===== src/rtl/core_pkg.sv =====
// core_pkg: constants shared by the operand-fetch and writeback stages.
//   DATA_W   register / operand width
//   INDEX_W  register index width (2**INDEX_W registers)
//   CTRL_W   opcode width
//   LOAD, STORE  opcodes that travel through operand fetch untouched
package core_pkg;
    localparam int DATA_W  = 16;
    localparam int INDEX_W = 5;
    localparam int CTRL_W  = 4;

    localparam logic [CTRL_W-1:0] LOAD  = 4'b1100;
    localparam logic [CTRL_W-1:0] STORE = 4'b1110;
endpackage


===== src/rtl/register_operand_fetch_if.sv =====
// register_operand_fetch_if: bundle of the writeback write port, the decode
// issue handshake and the execute pipeline-register outputs.
//   slave  : view of the operand-fetch stage itself
//   master : view of the surrounding pipeline (decode / writeback / execute)
interface register_operand_fetch_if;
    import core_pkg::*;

    // writeback -> register file
    logic [INDEX_W-1:0] write_index_rf;
    logic [DATA_W-1:0]  write_data_rf;
    logic               write_en_rf;
    // decode -> operand fetch
    logic               valid_id;
    logic [INDEX_W-1:0] src_a_index_id;
    logic [INDEX_W-1:0] src_b_index_id;
    logic [INDEX_W-1:0] dest_reg_index_id;
    logic               dest_reg_write_en_id;
    logic [CTRL_W-1:0]  control_id;
    logic               ready_id;
    // operand fetch -> execute
    logic               stall_ex;
    logic               valid_ex;
    logic [DATA_W-1:0]  operand_a_ex;
    logic [DATA_W-1:0]  operand_b_ex;
    logic [INDEX_W-1:0] dest_reg_index_ex;
    logic               dest_reg_write_en_ex;
    logic [CTRL_W-1:0]  control_ex;

    modport slave (
        input  write_index_rf, write_data_rf, write_en_rf,
        input  valid_id, src_a_index_id, src_b_index_id,
        input  dest_reg_index_id, dest_reg_write_en_id, control_id,
        output ready_id,
        input  stall_ex,
        output valid_ex, operand_a_ex, operand_b_ex,
        output dest_reg_index_ex, dest_reg_write_en_ex, control_ex
    );

    modport master (
        output write_index_rf, write_data_rf, write_en_rf,
        output valid_id, src_a_index_id, src_b_index_id,
        output dest_reg_index_id, dest_reg_write_en_id, control_id,
        input  ready_id,
        output stall_ex,
        input  valid_ex, operand_a_ex, operand_b_ex,
        input  dest_reg_index_ex, dest_reg_write_en_ex, control_ex
    );
endinterface


===== src/rtl/register_file_2r1w.sv =====
// register_file_2r1w: 2**INDEX_W x DATA_W register file, one synchronous
// write port, two combinational read ports.
//   clk, reset          clock, synchronous active-high reset (clears all)
//   i_we/i_waddr/i_wdata write port; writes to index 0 are dropped
//   i_raddr_a/b          read indices
//   o_rdata_a/b          read data: r0 reads 0, a same-cycle write is bypassed
module register_file_2r1w #(
    parameter int DATA_W  = core_pkg::DATA_W,
    parameter int INDEX_W = core_pkg::INDEX_W
) (
    input  logic               clk,
    input  logic               reset,
    input  logic               i_we,
    input  logic [INDEX_W-1:0] i_waddr,
    input  logic [DATA_W-1:0]  i_wdata,
    input  logic [INDEX_W-1:0] i_raddr_a,
    input  logic [INDEX_W-1:0] i_raddr_b,
    output logic [DATA_W-1:0]  o_rdata_a,
    output logic [DATA_W-1:0]  o_rdata_b
);
    localparam int NUM_REGS = 1 << INDEX_W;

    logic [DATA_W-1:0] r_regs [NUM_REGS];

    always_ff @(posedge clk) begin
        if (reset) begin
            for (int i = 0; i < NUM_REGS; i++) r_regs[i] <= '0;
        end else if (i_we && i_waddr != '0) begin
            r_regs[i_waddr] <= i_wdata;
        end
    end

    // r0 check first so a writeback aimed at r0 can never leak through the bypass
    always_comb begin
        o_rdata_a = r_regs[i_raddr_a];
        if (i_raddr_a == '0)                   o_rdata_a = '0;
        else if (i_we && i_waddr == i_raddr_a) o_rdata_a = i_wdata;
    end

    always_comb begin
        o_rdata_b = r_regs[i_raddr_b];
        if (i_raddr_b == '0)                   o_rdata_b = '0;
        else if (i_we && i_waddr == i_raddr_b) o_rdata_b = i_wdata;
    end
endmodule


===== src/rtl/register_operand_fetch.sv =====
// register_operand_fetch: operand-fetch stage. Reads two sources from the
// architectural register file (with writeback bypass), tracks in-flight
// destination writes in a pending scoreboard to block RAW/WAW hazards, and
// registers the issued instruction into a valid/stall pipeline register.
//   clk, reset  clock, synchronous active-high reset
//   bus         slave side of register_operand_fetch_if:
//               writeback port (_rf), decode handshake (_id, ready_id out),
//               execute pipeline register (_ex out, stall_ex in)
module register_operand_fetch #(
    parameter int DATA_W  = core_pkg::DATA_W,
    parameter int INDEX_W = core_pkg::INDEX_W,
    parameter int CTRL_W  = core_pkg::CTRL_W
) (
    input  logic                      clk,
    input  logic                      reset,
    register_operand_fetch_if.slave   bus
);
    localparam int NUM_REGS = 1 << INDEX_W;

    logic [DATA_W-1:0]   w_rd_a, w_rd_b;
    logic [NUM_REGS-1:0] r_pend, w_wb_clr, w_iss_set, w_pend_eff;
    logic                w_hazard, w_space, w_accept;

    logic                r_valid;
    logic [DATA_W-1:0]   r_op_a, r_op_b;
    logic [INDEX_W-1:0]  r_dest;
    logic                r_dest_we;
    logic [CTRL_W-1:0]   r_control;

    register_file_2r1w #(
        .DATA_W  (DATA_W),
        .INDEX_W (INDEX_W)
    ) u_rf (
        .clk       (clk),
        .reset     (reset),
        .i_we      (bus.write_en_rf),
        .i_waddr   (bus.write_index_rf),
        .i_wdata   (bus.write_data_rf),
        .i_raddr_a (bus.src_a_index_id),
        .i_raddr_b (bus.src_b_index_id),
        .o_rdata_a (w_rd_a),
        .o_rdata_b (w_rd_b)
    );

    // A writeback retiring this cycle already satisfies its waiters: mask it
    // out of the scoreboard so the blocked instruction issues on the bypass.
    always_comb begin
        w_wb_clr = '0;
        if (bus.write_en_rf) w_wb_clr[bus.write_index_rf] = 1'b1;
        w_pend_eff    = r_pend & ~w_wb_clr;
        w_pend_eff[0] = 1'b0;
    end

    assign w_hazard = w_pend_eff[bus.src_a_index_id]
                    | w_pend_eff[bus.src_b_index_id]
                    | (bus.dest_reg_write_en_id & w_pend_eff[bus.dest_reg_index_id]);
    assign w_space  = ~r_valid | ~bus.stall_ex;
    assign w_accept = ~reset & bus.valid_id & ~w_hazard & w_space;

    always_comb begin
        w_iss_set = '0;
        if (w_accept && bus.dest_reg_write_en_id && bus.dest_reg_index_id != '0)
            w_iss_set[bus.dest_reg_index_id] = 1'b1;
    end

    // Set is OR-ed after the clear so a new issue to rX outranks rX retiring.
    always_ff @(posedge clk) begin
        if (reset) r_pend <= '0;
        else       r_pend <= (r_pend & ~w_wb_clr) | w_iss_set;
    end

    always_ff @(posedge clk) begin
        if (reset) begin
            r_valid   <= 1'b0;
            r_op_a    <= '0;
            r_op_b    <= '0;
            r_dest    <= '0;
            r_dest_we <= 1'b0;
            r_control <= '0;
        end else if (w_accept) begin
            r_valid   <= 1'b1;
            r_op_a    <= w_rd_a;
            r_op_b    <= w_rd_b;
            r_dest    <= bus.dest_reg_index_id;
            r_dest_we <= bus.dest_reg_write_en_id;
            r_control <= bus.control_id;
        end else if (w_space) begin
            // bubble: only the valid bit drops, data fields keep their value
            r_valid   <= 1'b0;
        end
    end

    assign bus.ready_id             = w_accept;
    assign bus.valid_ex             = r_valid;
    assign bus.operand_a_ex         = r_op_a;
    assign bus.operand_b_ex         = r_op_b;
    assign bus.dest_reg_index_ex    = r_dest;
    assign bus.dest_reg_write_en_ex = r_dest_we;
    assign bus.control_ex           = r_control;
endmodule


===== src/flat_wrapper.sv =====
// flat-port wrapper written by rule: the top's interface ports become plain ports
module register_operand_fetch_flat 
#(
    parameter int DATA_W  = core_pkg::DATA_W,
    parameter int INDEX_W = core_pkg::INDEX_W,
    parameter int CTRL_W  = core_pkg::CTRL_W
)
  (clk, reset, bus_write_index_rf, bus_write_data_rf, bus_write_en_rf, bus_valid_id, bus_src_a_index_id, bus_src_b_index_id, bus_dest_reg_index_id, bus_dest_reg_write_en_id, bus_control_id, bus_ready_id, bus_stall_ex, bus_valid_ex, bus_operand_a_ex, bus_operand_b_ex, bus_dest_reg_index_ex, bus_dest_reg_write_en_ex, bus_control_ex);
  register_operand_fetch_if bus_i ();
  input  logic clk;
  input  logic reset;
  input wire logic [$bits(bus_i.write_index_rf)-1:0] bus_write_index_rf;
  input wire logic [$bits(bus_i.write_data_rf)-1:0] bus_write_data_rf;
  input wire logic [$bits(bus_i.write_en_rf)-1:0] bus_write_en_rf;
  input wire logic [$bits(bus_i.valid_id)-1:0] bus_valid_id;
  input wire logic [$bits(bus_i.src_a_index_id)-1:0] bus_src_a_index_id;
  input wire logic [$bits(bus_i.src_b_index_id)-1:0] bus_src_b_index_id;
  input wire logic [$bits(bus_i.dest_reg_index_id)-1:0] bus_dest_reg_index_id;
  input wire logic [$bits(bus_i.dest_reg_write_en_id)-1:0] bus_dest_reg_write_en_id;
  input wire logic [$bits(bus_i.control_id)-1:0] bus_control_id;
  output wire logic [$bits(bus_i.ready_id)-1:0] bus_ready_id;
  input wire logic [$bits(bus_i.stall_ex)-1:0] bus_stall_ex;
  output wire logic [$bits(bus_i.valid_ex)-1:0] bus_valid_ex;
  output wire logic [$bits(bus_i.operand_a_ex)-1:0] bus_operand_a_ex;
  output wire logic [$bits(bus_i.operand_b_ex)-1:0] bus_operand_b_ex;
  output wire logic [$bits(bus_i.dest_reg_index_ex)-1:0] bus_dest_reg_index_ex;
  output wire logic [$bits(bus_i.dest_reg_write_en_ex)-1:0] bus_dest_reg_write_en_ex;
  output wire logic [$bits(bus_i.control_ex)-1:0] bus_control_ex;
  assign bus_i.write_index_rf = bus_write_index_rf;
  assign bus_i.write_data_rf = bus_write_data_rf;
  assign bus_i.write_en_rf = bus_write_en_rf;
  assign bus_i.valid_id = bus_valid_id;
  assign bus_i.src_a_index_id = bus_src_a_index_id;
  assign bus_i.src_b_index_id = bus_src_b_index_id;
  assign bus_i.dest_reg_index_id = bus_dest_reg_index_id;
  assign bus_i.dest_reg_write_en_id = bus_dest_reg_write_en_id;
  assign bus_i.control_id = bus_control_id;
  assign bus_ready_id = bus_i.ready_id;
  assign bus_i.stall_ex = bus_stall_ex;
  assign bus_valid_ex = bus_i.valid_ex;
  assign bus_operand_a_ex = bus_i.operand_a_ex;
  assign bus_operand_b_ex = bus_i.operand_b_ex;
  assign bus_dest_reg_index_ex = bus_i.dest_reg_index_ex;
  assign bus_dest_reg_write_en_ex = bus_i.dest_reg_write_en_ex;
  assign bus_control_ex = bus_i.control_ex;
  register_operand_fetch #(.DATA_W(DATA_W), .INDEX_W(INDEX_W), .CTRL_W(CTRL_W)) u_core (.clk(clk), .reset(reset), .bus(bus_i));
endmodule

===== config.mk =====
export PLATFORM = ihp-sg13g2
export DESIGN_NAME = register_operand_fetch_flat
export DESIGN_NICKNAME = d
export VERILOG_FILES = /design/src/rtl/core_pkg.sv /design/src/rtl/register_operand_fetch_if.sv /design/src/rtl/register_file_2r1w.sv /design/src/rtl/register_operand_fetch.sv /design/src/flat_wrapper.sv
export SDC_FILE = /design/constraint.sdc
export NUM_CORES = 1
export LEC_CHECK = 0
export BUFFER_PORTS_ARGS = -buffer_cell sg13g2_buf_2
export CELL_PAD_IN_SITES_DETAIL_PLACEMENT = 0
export CELL_PAD_IN_SITES_GLOBAL_PLACEMENT = 1
export CORE_MARGIN = 20
export CORE_UTILIZATION = 35
export DETAILED_ROUTE_END_ITERATION = 8
export PLACE_DENSITY_LB_ADDON = 0.08
export SKIP_CTS_REPAIR_TIMING = 1
export SLEW_MARGIN = 20
export SYNTH_ARGS = -nofsm -noshare
export SYNTH_HDL_FRONTEND = slang
export SYNTH_SLANG_ARGS = --single-unit

===== constraint.sdc =====
create_clock -name clk -period 6.2 [get_ports clk]
set_clock_uncertainty 0.2 [all_clocks]
set_input_delay 1.55 -clock clk [delete_from_list [all_inputs] [get_ports clk]]
set_output_delay 1.55 -clock clk [all_outputs]
set_load 0.02 [all_outputs]

==> metrics.cfg, run 1 <==
[place]
dp_slack_ns=1.19
io_buffers=89
place_area_mm2=0.0672
placedCellCount=4170
hpwl_um=130000
gp_congestion=0.496

[routing]
ant_nets=0
via_per_inst=6.33
avgRoutedWirePerCell_um=38.6
drc_errors=0
wl_um=165000
vias=26996
drt_first_pass_iters=5
drt_iter0_drc=1321

[critical_path]
path_class=input pin to output port
reg2reg_slack_ns=3.64
required_ns=4.45
worstPathMaxFanout=8
cp-end-kind=output port
cp-start-kind=input pin
arrival_ns=3.30

[floorplan]
taps=0
rows=110
die_width_um=462
die_area_mm2=0.214
start_util=0.355
die_h_um=462
core_area_mm2=0.175
io_pins=90

[timing]
post-route-worst-setup-slack_ns=1.15
setup_violations=0
slew_violations=0
timing_hold_violations_final=0
post-route-min-period_ns=5.05
rsz0062_at_grt=no
worstMarginPinSlew_ns=1.26
setup_tns_ns=0
hold_slack_ns=0.109
drv_fanout=1
slew_headroom=0.499
fin_crit_sh=0.815
fmax_ghz=0.198

[synth]
yosys_warnings=1
ys_seq_area_frac=0.448
synthesis.area_mm2=0.0624
synth_seq_cells=570
synth_cell_types=34
ys.flop_type=dfrbpq_1
syn_inst=3455
synth.avg_cell_area_um2=18.1

[power]
finalPower_mw=9.24
power.density_mw_per_mm2=129
peakVddDrop_v=0.00220
power.leakage_nw=6810

[grt]
gr-total-overflow=0
grt_pass1_wl_um=237000
grt_max_degree=17
grt_pass1_vias=28284
grt_use_total=0.0979
antenna_found_initial=0

[clock_tree]
clkTransAtPathRegs_ns=0.03
cts.sink_count=570
worstSkewPairLatency_ns=0.35
cts_buffer_depth=3
htreeDepth=4
cts-buffers-inserted=89
root_buffer=buf_16
cts_tree=done

[hold_path]
hp-class=flop to flop

[cells_and_area]
fillers=10748
design_area_mm2=0.0717
diodes=0
final_nets=4307
stdcell_count=4268
drive_gt1_frac=0.0471
final_util=0.408
syn_to_final_growth_pct=14.9

[job]
maxCapViolations=0

[outcome]
violations=max-fanout violations
outcome=complete, but fails checks

==> synthesized netlist by cell type (2+ instances only) <==
cell type  instances  area (um2)
and2_1            47         426
nand2_1          519        3770
or2_1             22         200
xor2_1             8         116
buf_16             2        90.7
nor2b_2            4        50.8
mux4_1           296       11300
and4_1             4        58.1
inv_1             82         446
a21oi_2            2        29.0
mux2_1            92        1670
buf_1            339        2460
nor2_1            43         312
a21oi_1          114        1030
nor2b_1          125        1130
dfrbpq_1         570       27900
nor4_2             2        43.5
nor3_1            23         209
buf_8             18         425
buf_2             47         426
nand3_1           59         535
and3_1             7        88.9
nor4_1             9        98.0
xnor2_1            2        29.0
nand4_1           16         174
a22oi_1           77         835
nand3b_1           9         114
nand2b_1         429        3890
o21ai_1          473        4290
buf_4             11         160
==> routing by layer <==
layer   global-route usage  vias to the layer above  routed length [um]  part of all wire
Metal3               0.168                      449               77100              0.47
Metal4             0.00125                        4                3400             0.021
Metal5            0.000566                        -                 274            0.0017
Metal1                   -                    13774                   -                 -
Metal2               0.227                    12769               84000              0.51
==> cells in the final DEF, fill, tap and decap left out, types with 23 or more instances in the layout <==
cell,count
buf_2,94
dfrbpq_1,570
a22oi_1,77
nand2_1,519
nor2_1,43
mux4_1,296
and2_1,47
nand2b_1,429
nor3_1,23
o21ai_1,473
buf_1,468
tiehi,570
mux2_1,92
inv_1,82
buf_16,98
a21oi_1,114
nand3_1,59
nor2b_1,125
==> kinds of logic (layout without fill, tap and decap cells) <==
kind of cell	after synthesis	after routing	synth area share
AOI/OAI and AO/OA	667	667	0.0995
and+or+nand+nor	1320	1320	0.178
DFF	570	570	0.448
muxes	388	388	0.208
buffers and inverters	499	743	0.0643
other	1	570	0.000116
xor gates and xnor gates	10	10	0.00233
==> final cells by class <==
cell class | instances | area (um2) | area share
Tie cell | 570 | 4140 | 0.0577
Clock buffer | 98 | 4450 | 0.0620
Multi-Input combinational cell | 2385 | 30400 | 0.425
Sequential cell | 570 | 27900 | 0.390
Timing Repair Buffer | 563 | 4270 | 0.0596
Inverter | 82 | 446 | 0.00623
==> power breakdown <==
| part | internal, mW | switching, mW |
|---|---|---|
| Sequential | 5.02 | 0.0142 |
| Combinational | 0.336 | 0.334 |
| Clock | 2.29 | 1.23 |
| Total | 7.65 | 1.58 |
==> flip-flops by register name (all words and copies together) (netlist names) <==
name                             count
u_core.u_rf.r_regs                 496
u_core.r_pend                       31
u_core.bus.operand_a_ex             16
u_core.bus.operand_b_ex             16
u_core.bus.dest_reg_index_ex         5
u_core.bus.control_ex                4
u_core.bus.dest_reg_write_en_ex      1
u_core.bus.valid_ex                  1
==> worst max-delay path: stages <==
cell and delay (ns):
buf_2 0.09, nor2b_1 0.17, buf_1 0.21, nand3_1 0.28, nand4_1 0.11, nand4_1 0.14, a22oi_1 0.13, nand4_1 0.13
a22oi_1 0.11, nand4_1 0.20, inv_1 0.07, buf_2 0.11
==> final timing paths <==
| check | from | cells past startpoint | to |
|---|---|---|---|
| min | u_core.u_rf.r_regs[23][12] | 2 | u_core.u_rf.r_regs[23][12] |
| max | bus_write_index_rf[4] | 12 | bus_ready_id |
| max reg2reg | u_core.r_pend[11] | 13 | u_core.bus.operand_b_ex[13] |
| min reg2reg | u_core.u_rf.r_regs[23][12] | 2 | u_core.u_rf.r_regs[23][12] |
Note: power is estimated with default switching activity, not from simulation.
==> run 2, diff against run 1 <==
- clock period: 6.2 -> 5.1 ns (I/O delays scaled with it)
==> run 2 against run 1 <==
  * The flow still finishes with violations (max-fanout violations)
  * Sequential power rose by 22%
  * Non-clock buffer count up 1
  * Utilization about the same
  * Critical path depth shrank 1
  * Sequential share of layout area about the same
  * Largest cell class unchanged
  * Final area is essentially flat
  * Total power rose by 21%
  * Cell count hardly changed
  * Via count rose by 1.3%
  * Largest power group unchanged
  * Wire length is 1.5% higher
==> metrics.cfg, run 2 (synthesized netlist as in run 1, its figures left out) <==
[critical_path]
arrival_ns=3.30
worstPathMaxFanout=8
required_ns=3.62
critPathTopFamily=simple AND/OR/NAND/NOR gates
critical_path.slowest_cell=nor2b_1
cp-end-kind=output port
critPathBufInv=3
cp-start-kind=input pin
path_class=input pin to output port
path_cells=buf_2, nor2b_1, nand3_1, nand3_1, and3_1, a21oi_1, and4_1, nor4_1, nand4_1, inv_1, buf_2
cpPeakStageDelay_ns=0.41

[routing]
avgRoutedWirePerCell_um=39.2
drt_first_pass_iters=5
wl_um=167000
ant_nets=0
drc_errors=0
drt_iter0_drc=1469
via_per_inst=6.40
vias=27340

[timing]
drv_fanout=1
rsz0062_at_grt=no
post-route-min-period_ns=4.77
slew_headroom=0.551
slew_violations=0
timing_hold_violations_final=0
setup_violations=0
fmax_ghz=0.209
worstMarginPinSlew_ns=1.13
setup_tns_ns=0
fin_crit_sh=0.936
hold_slack_ns=0.109
post-route-worst-setup-slack_ns=0.326

[grt]
antenna_found_initial=3
grt_pass1_vias=28212
grt_use_total=0.0991
grt_pass1_wl_um=239000
grt_max_degree=17
gr-total-overflow=0

[power]
p_seq_frac=0.546
power.density_mw_per_mm2=157
peakVddDrop_v=0.0116
power.leakage_nw=6790
combPwrFrac=0.073
p_clk_frac=0.381
p_int_mw=9.30
switching_share=0.170
p_sw_mw=1.91

[clock_tree]
htreeDepth=4
cts_tree=done
worstSkewPairLatency_ns=0.35
cts-buffers-inserted=89
cts_buffer_depth=3
cts.sink_count=570
clkTransAtPathRegs_ns=0.02
root_buffer=buf_16

[floorplan]
start_util=0.355
rows=110
io_pins=90
taps=0
die_width_um=462
die_h_um=462
die_area_mm2=0.214
core_area_mm2=0.175

[cells_and_area]
final_cell_mix=dfrbpq_1, tiehi, nand2_1
reg_top3=u_core.u_rf.r_regs (496), u_core.r_pend (31)
fillers=10821
syn_to_final_growth_pct=14.9
largest_register_ffs=496
layout.area.seq_mm2=0.0279
multi_input_area_mm2=0.0304
final_nets=4308
final_util=0.409
top_register=u_core.u_rf.r_regs
drive_gt1_frac=0.0499
diodes=0

[place]
hpwl_um=130000
gp_congestion=0.505
dp_slack_ns=0.392
io_buffers=89

[outcome]
violations=max-fanout violations
outcome=complete, but fails checks

[job]
maxCapViolations=0

[hold_path]
hp-class=flop to flop

## run 2: worst min-delay path, delay by kind of cell, from the launching register on
kind               cells  cell delay, ns
DFF                    1            0.18
and+or+nand+nor        1            0.05
AOI/OAI and AO/OA      1            0.05
## run 2: final timing paths
| path | startpoint | endpoint | slack (ns) | depth (start not counted) |
|---|---|---|---|---|
| min | u_core.u_rf.r_regs[24][3] | u_core.u_rf.r_regs[24][3] | 0.11 | 2 |
| max | bus_write_index_rf[4] | bus_ready_id | 0.33 | 11 |
| min reg2reg | u_core.u_rf.r_regs[24][3] | u_core.u_rf.r_regs[24][3] | 0.11 | 2 |
| max reg2reg | u_core.r_pend[31] | u_core.bus.operand_a_ex[9] | 2.20 | 15 |
## run 2: through the flow
step / power [mW] / cell area, um2 / std cells
after floorplan: 6.80 / 66500 / 4024
after global placement: 6.99 / 67200 / 4171
after detailed placement: 6.99 / 67200 / 4171
after CTS: 11.3 / 71700 / 4269
after global routing: 11.5 / 71700 / 4269
final: 11.2 / 71700 / 4269
## run 2: power groups by stage
stage	clock network [mW]	registers (mW)	logic [mW]
final	4.27	6.13	0.819
after global routing	4.49	6.13	0.878
after CTS	4.31	6.12	0.817
after detailed placement	0	6.18	0.816
after global placement	0	6.17	0.816
after floorplan	0	6.17	0.622
## run 2: layout make-up
cell class | instances | share of cell area
Clock buffer | 98 | 0.0620
Inverter | 82 | 0.00623
Multi-Input combinational cell | 2385 | 0.425
Sequential cell | 570 | 0.390
Tie cell | 570 | 0.0577
Timing Repair Buffer | 564 | 0.0600
## run 2: per-layer routing
layer	GRT usage	wire, um
Metal3	0.170	78600
Metal4	0.00183	4650
Metal2	0.230	83700
Metal5	0	227
==> run 3, diff against run 2 <==
- CORE_MARGIN: 20 -> 22
==> run 3 against run 2 <==
  * Global-route usage fell by 0.20 points
  * The flow still finishes with violations (max-fanout violations)
  * Fmax rose by 2.7%
  * Largest power group unchanged
  * Utilization decreased by 0.29 points
  * Total power up 0.26%
==> metrics.cfg, run 3 (synthesized netlist as in run 1, its figures left out) <==
[outcome]
outcome=complete, but fails checks
violations=max-fanout violations

[critical_path]
cp-start-kind=input pin
crit_start=bus_write_index_rf[0]
reg2reg_slack_ns=2.35
r2r-start=u_core.r_pend[11]
rr_worst_depth=14
arrival_ns=3.17
path_class=input pin to output port
endpoint=bus_ready_id
worstPathMaxFanout=6
critical_path.slowest_cell=nand4_1
r2r_end=u_core.bus.operand_b_ex[13]
cpPeakStageDelay_ns=0.25
path_cells=buf_2, buf_1, nor2b_2, buf_1, nand3_1, nand2_1, mux4_1, a21oi_1, and4_1, nor4_1, nand4_1, inv_1, buf_2
cp-end-kind=output port
required_ns=3.62

[grt]
grt_pass1_wl_um=234000
gr-total-overflow=0
antenna_found_initial=2
grt_pass1_vias=27899
grt_max_degree=17
grt_use_total=0.0971

[cells_and_area]
top_register=u_core.u_rf.r_regs
syn_to_final_growth_pct=15.2
drive_gt1_frac=0.0533
fillers=10896
reg_top3=u_core.u_rf.r_regs (496), u_core.r_pend (31)
final_nets=4320
largest_register_ffs=496
final_cell_mix=dfrbpq_1, tiehi, nand2_1

[hold_path]
hp-class=flop to flop
min_path_cells=2

[power]
power.density_mw_per_mm2=157
finalPower_mw=11.2
power.leakage_nw=6890
peakVddDrop_v=0.00479

[timing]
setup_tns_ns=0
post-route-min-period_ns=4.65
setup_violations=0
slew_headroom=0.589
fin_crit_sh=0.912
worstMarginPinSlew_ns=1.03
timing_hold_violations_final=0
fmax_ghz=0.215
drv_fanout=1
rsz0062_at_grt=no
slew_violations=0

[clock_tree]
cts_tree=done
htreeDepth=4
root_buffer=buf_16
clkTransAtPathRegs_ns=0.02
cts_buffer_depth=3
cts-buffers-inserted=89
worstSkewPairLatency_ns=0.36
cts.sink_count=570

[routing]
vias=26610
drc_errors=0
ant_nets=0
avgRoutedWirePerCell_um=38.5
drt_iter0_drc=1298
drt_first_pass_iters=5
via_per_inst=6.21
wl_um=165000

[floorplan]
start_util=0.352
rows=111
die_h_um=466
taps=0
io_pins=90
die_area_mm2=0.217
core_area_mm2=0.177
die_width_um=466

[place]
io_buffers=89
gp_congestion=0.487
hpwl_um=128000

[job]
maxCapViolations=0

run 3: cell count changes in the layout (fill, tap and decap cells not counted), sizes merged:
cell,change
antennanp,+1
buf,+12
run 3: area by class of cell:
cell class	count	area, um2	area share
Multi-Input combinational cell	2385	30400	0.424
Sequential cell	570	27900	0.389
Clock buffer	98	4450	0.0619
Timing Repair Buffer	576	4430	0.0617
Tie cell	570	4140	0.0576
Inverter	82	446	0.00621
Antenna cell	1	5.44	0.0000758
run 3: worst min path at each step:
| stage | endpoint | slack (ns) | start |
|---|---|---|---|
| global placement | u_core.u_rf.r_regs[13][4] | 0.1 | u_core.u_rf.r_regs[13][4] |
| CTS | u_core.u_rf.r_regs[4][3] | 0.11 | u_core.u_rf.r_regs[4][3] |
| detailed placement | u_core.u_rf.r_regs[13][4] | 0.10 | u_core.u_rf.r_regs[13][4] |
| finish | u_core.u_rf.r_regs[11][12] | 0.11 | u_core.u_rf.r_regs[11][12] |
| global route | u_core.u_rf.r_regs[4][10] | 0.12 | u_core.u_rf.r_regs[4][10] |
| floorplan | u_core.u_rf.r_regs[13][0] | 0.09 | u_core.u_rf.r_regs[13][0] |
run 3: critical path: cells and delay by family:
family | cells | cell delay, ns
AO/OA/AOI/OAI | 1 | 0.07
buffers and inverters | 5 | 0.63
multiplexers | 1 | 0.19
AND/OR/NAND/NOR | 6 | 1.01
run 3: power by group:
group	total [mW]	internal, mW	switching (mW)
logic	0.818	0.408	0.409
registers	6.12	6.11	0.0169
clock network	4.31	2.79	1.51
run 3: stage by stage:
step | cell area, um2 | hold WS (ns) | worst slack [ns] | std cells | util
after CTS | 71800 | 0.111 | 0.457 | 4281 | 0.406
after global placement | 67400 | 0.0986 | 0.420 | 4183 | 0.381
after floorplan | 66500 | 0.0867 | 0.975 | 4024 | -
after detailed placement | 67400 | 0.102 | 0.473 | 4183 | 0.381
after global routing | 71800 | 0.125 | 0.316 | 4281 | 0.406
final | 71800 | 0.109 | 0.450 | 4282 | 0.406
run 3: metal layers:
layer	global-route usage	wire length [um]
Metal3	0.171	79500
Metal2	0.222	83200
Metal4	0	1980
Metal5	0	154
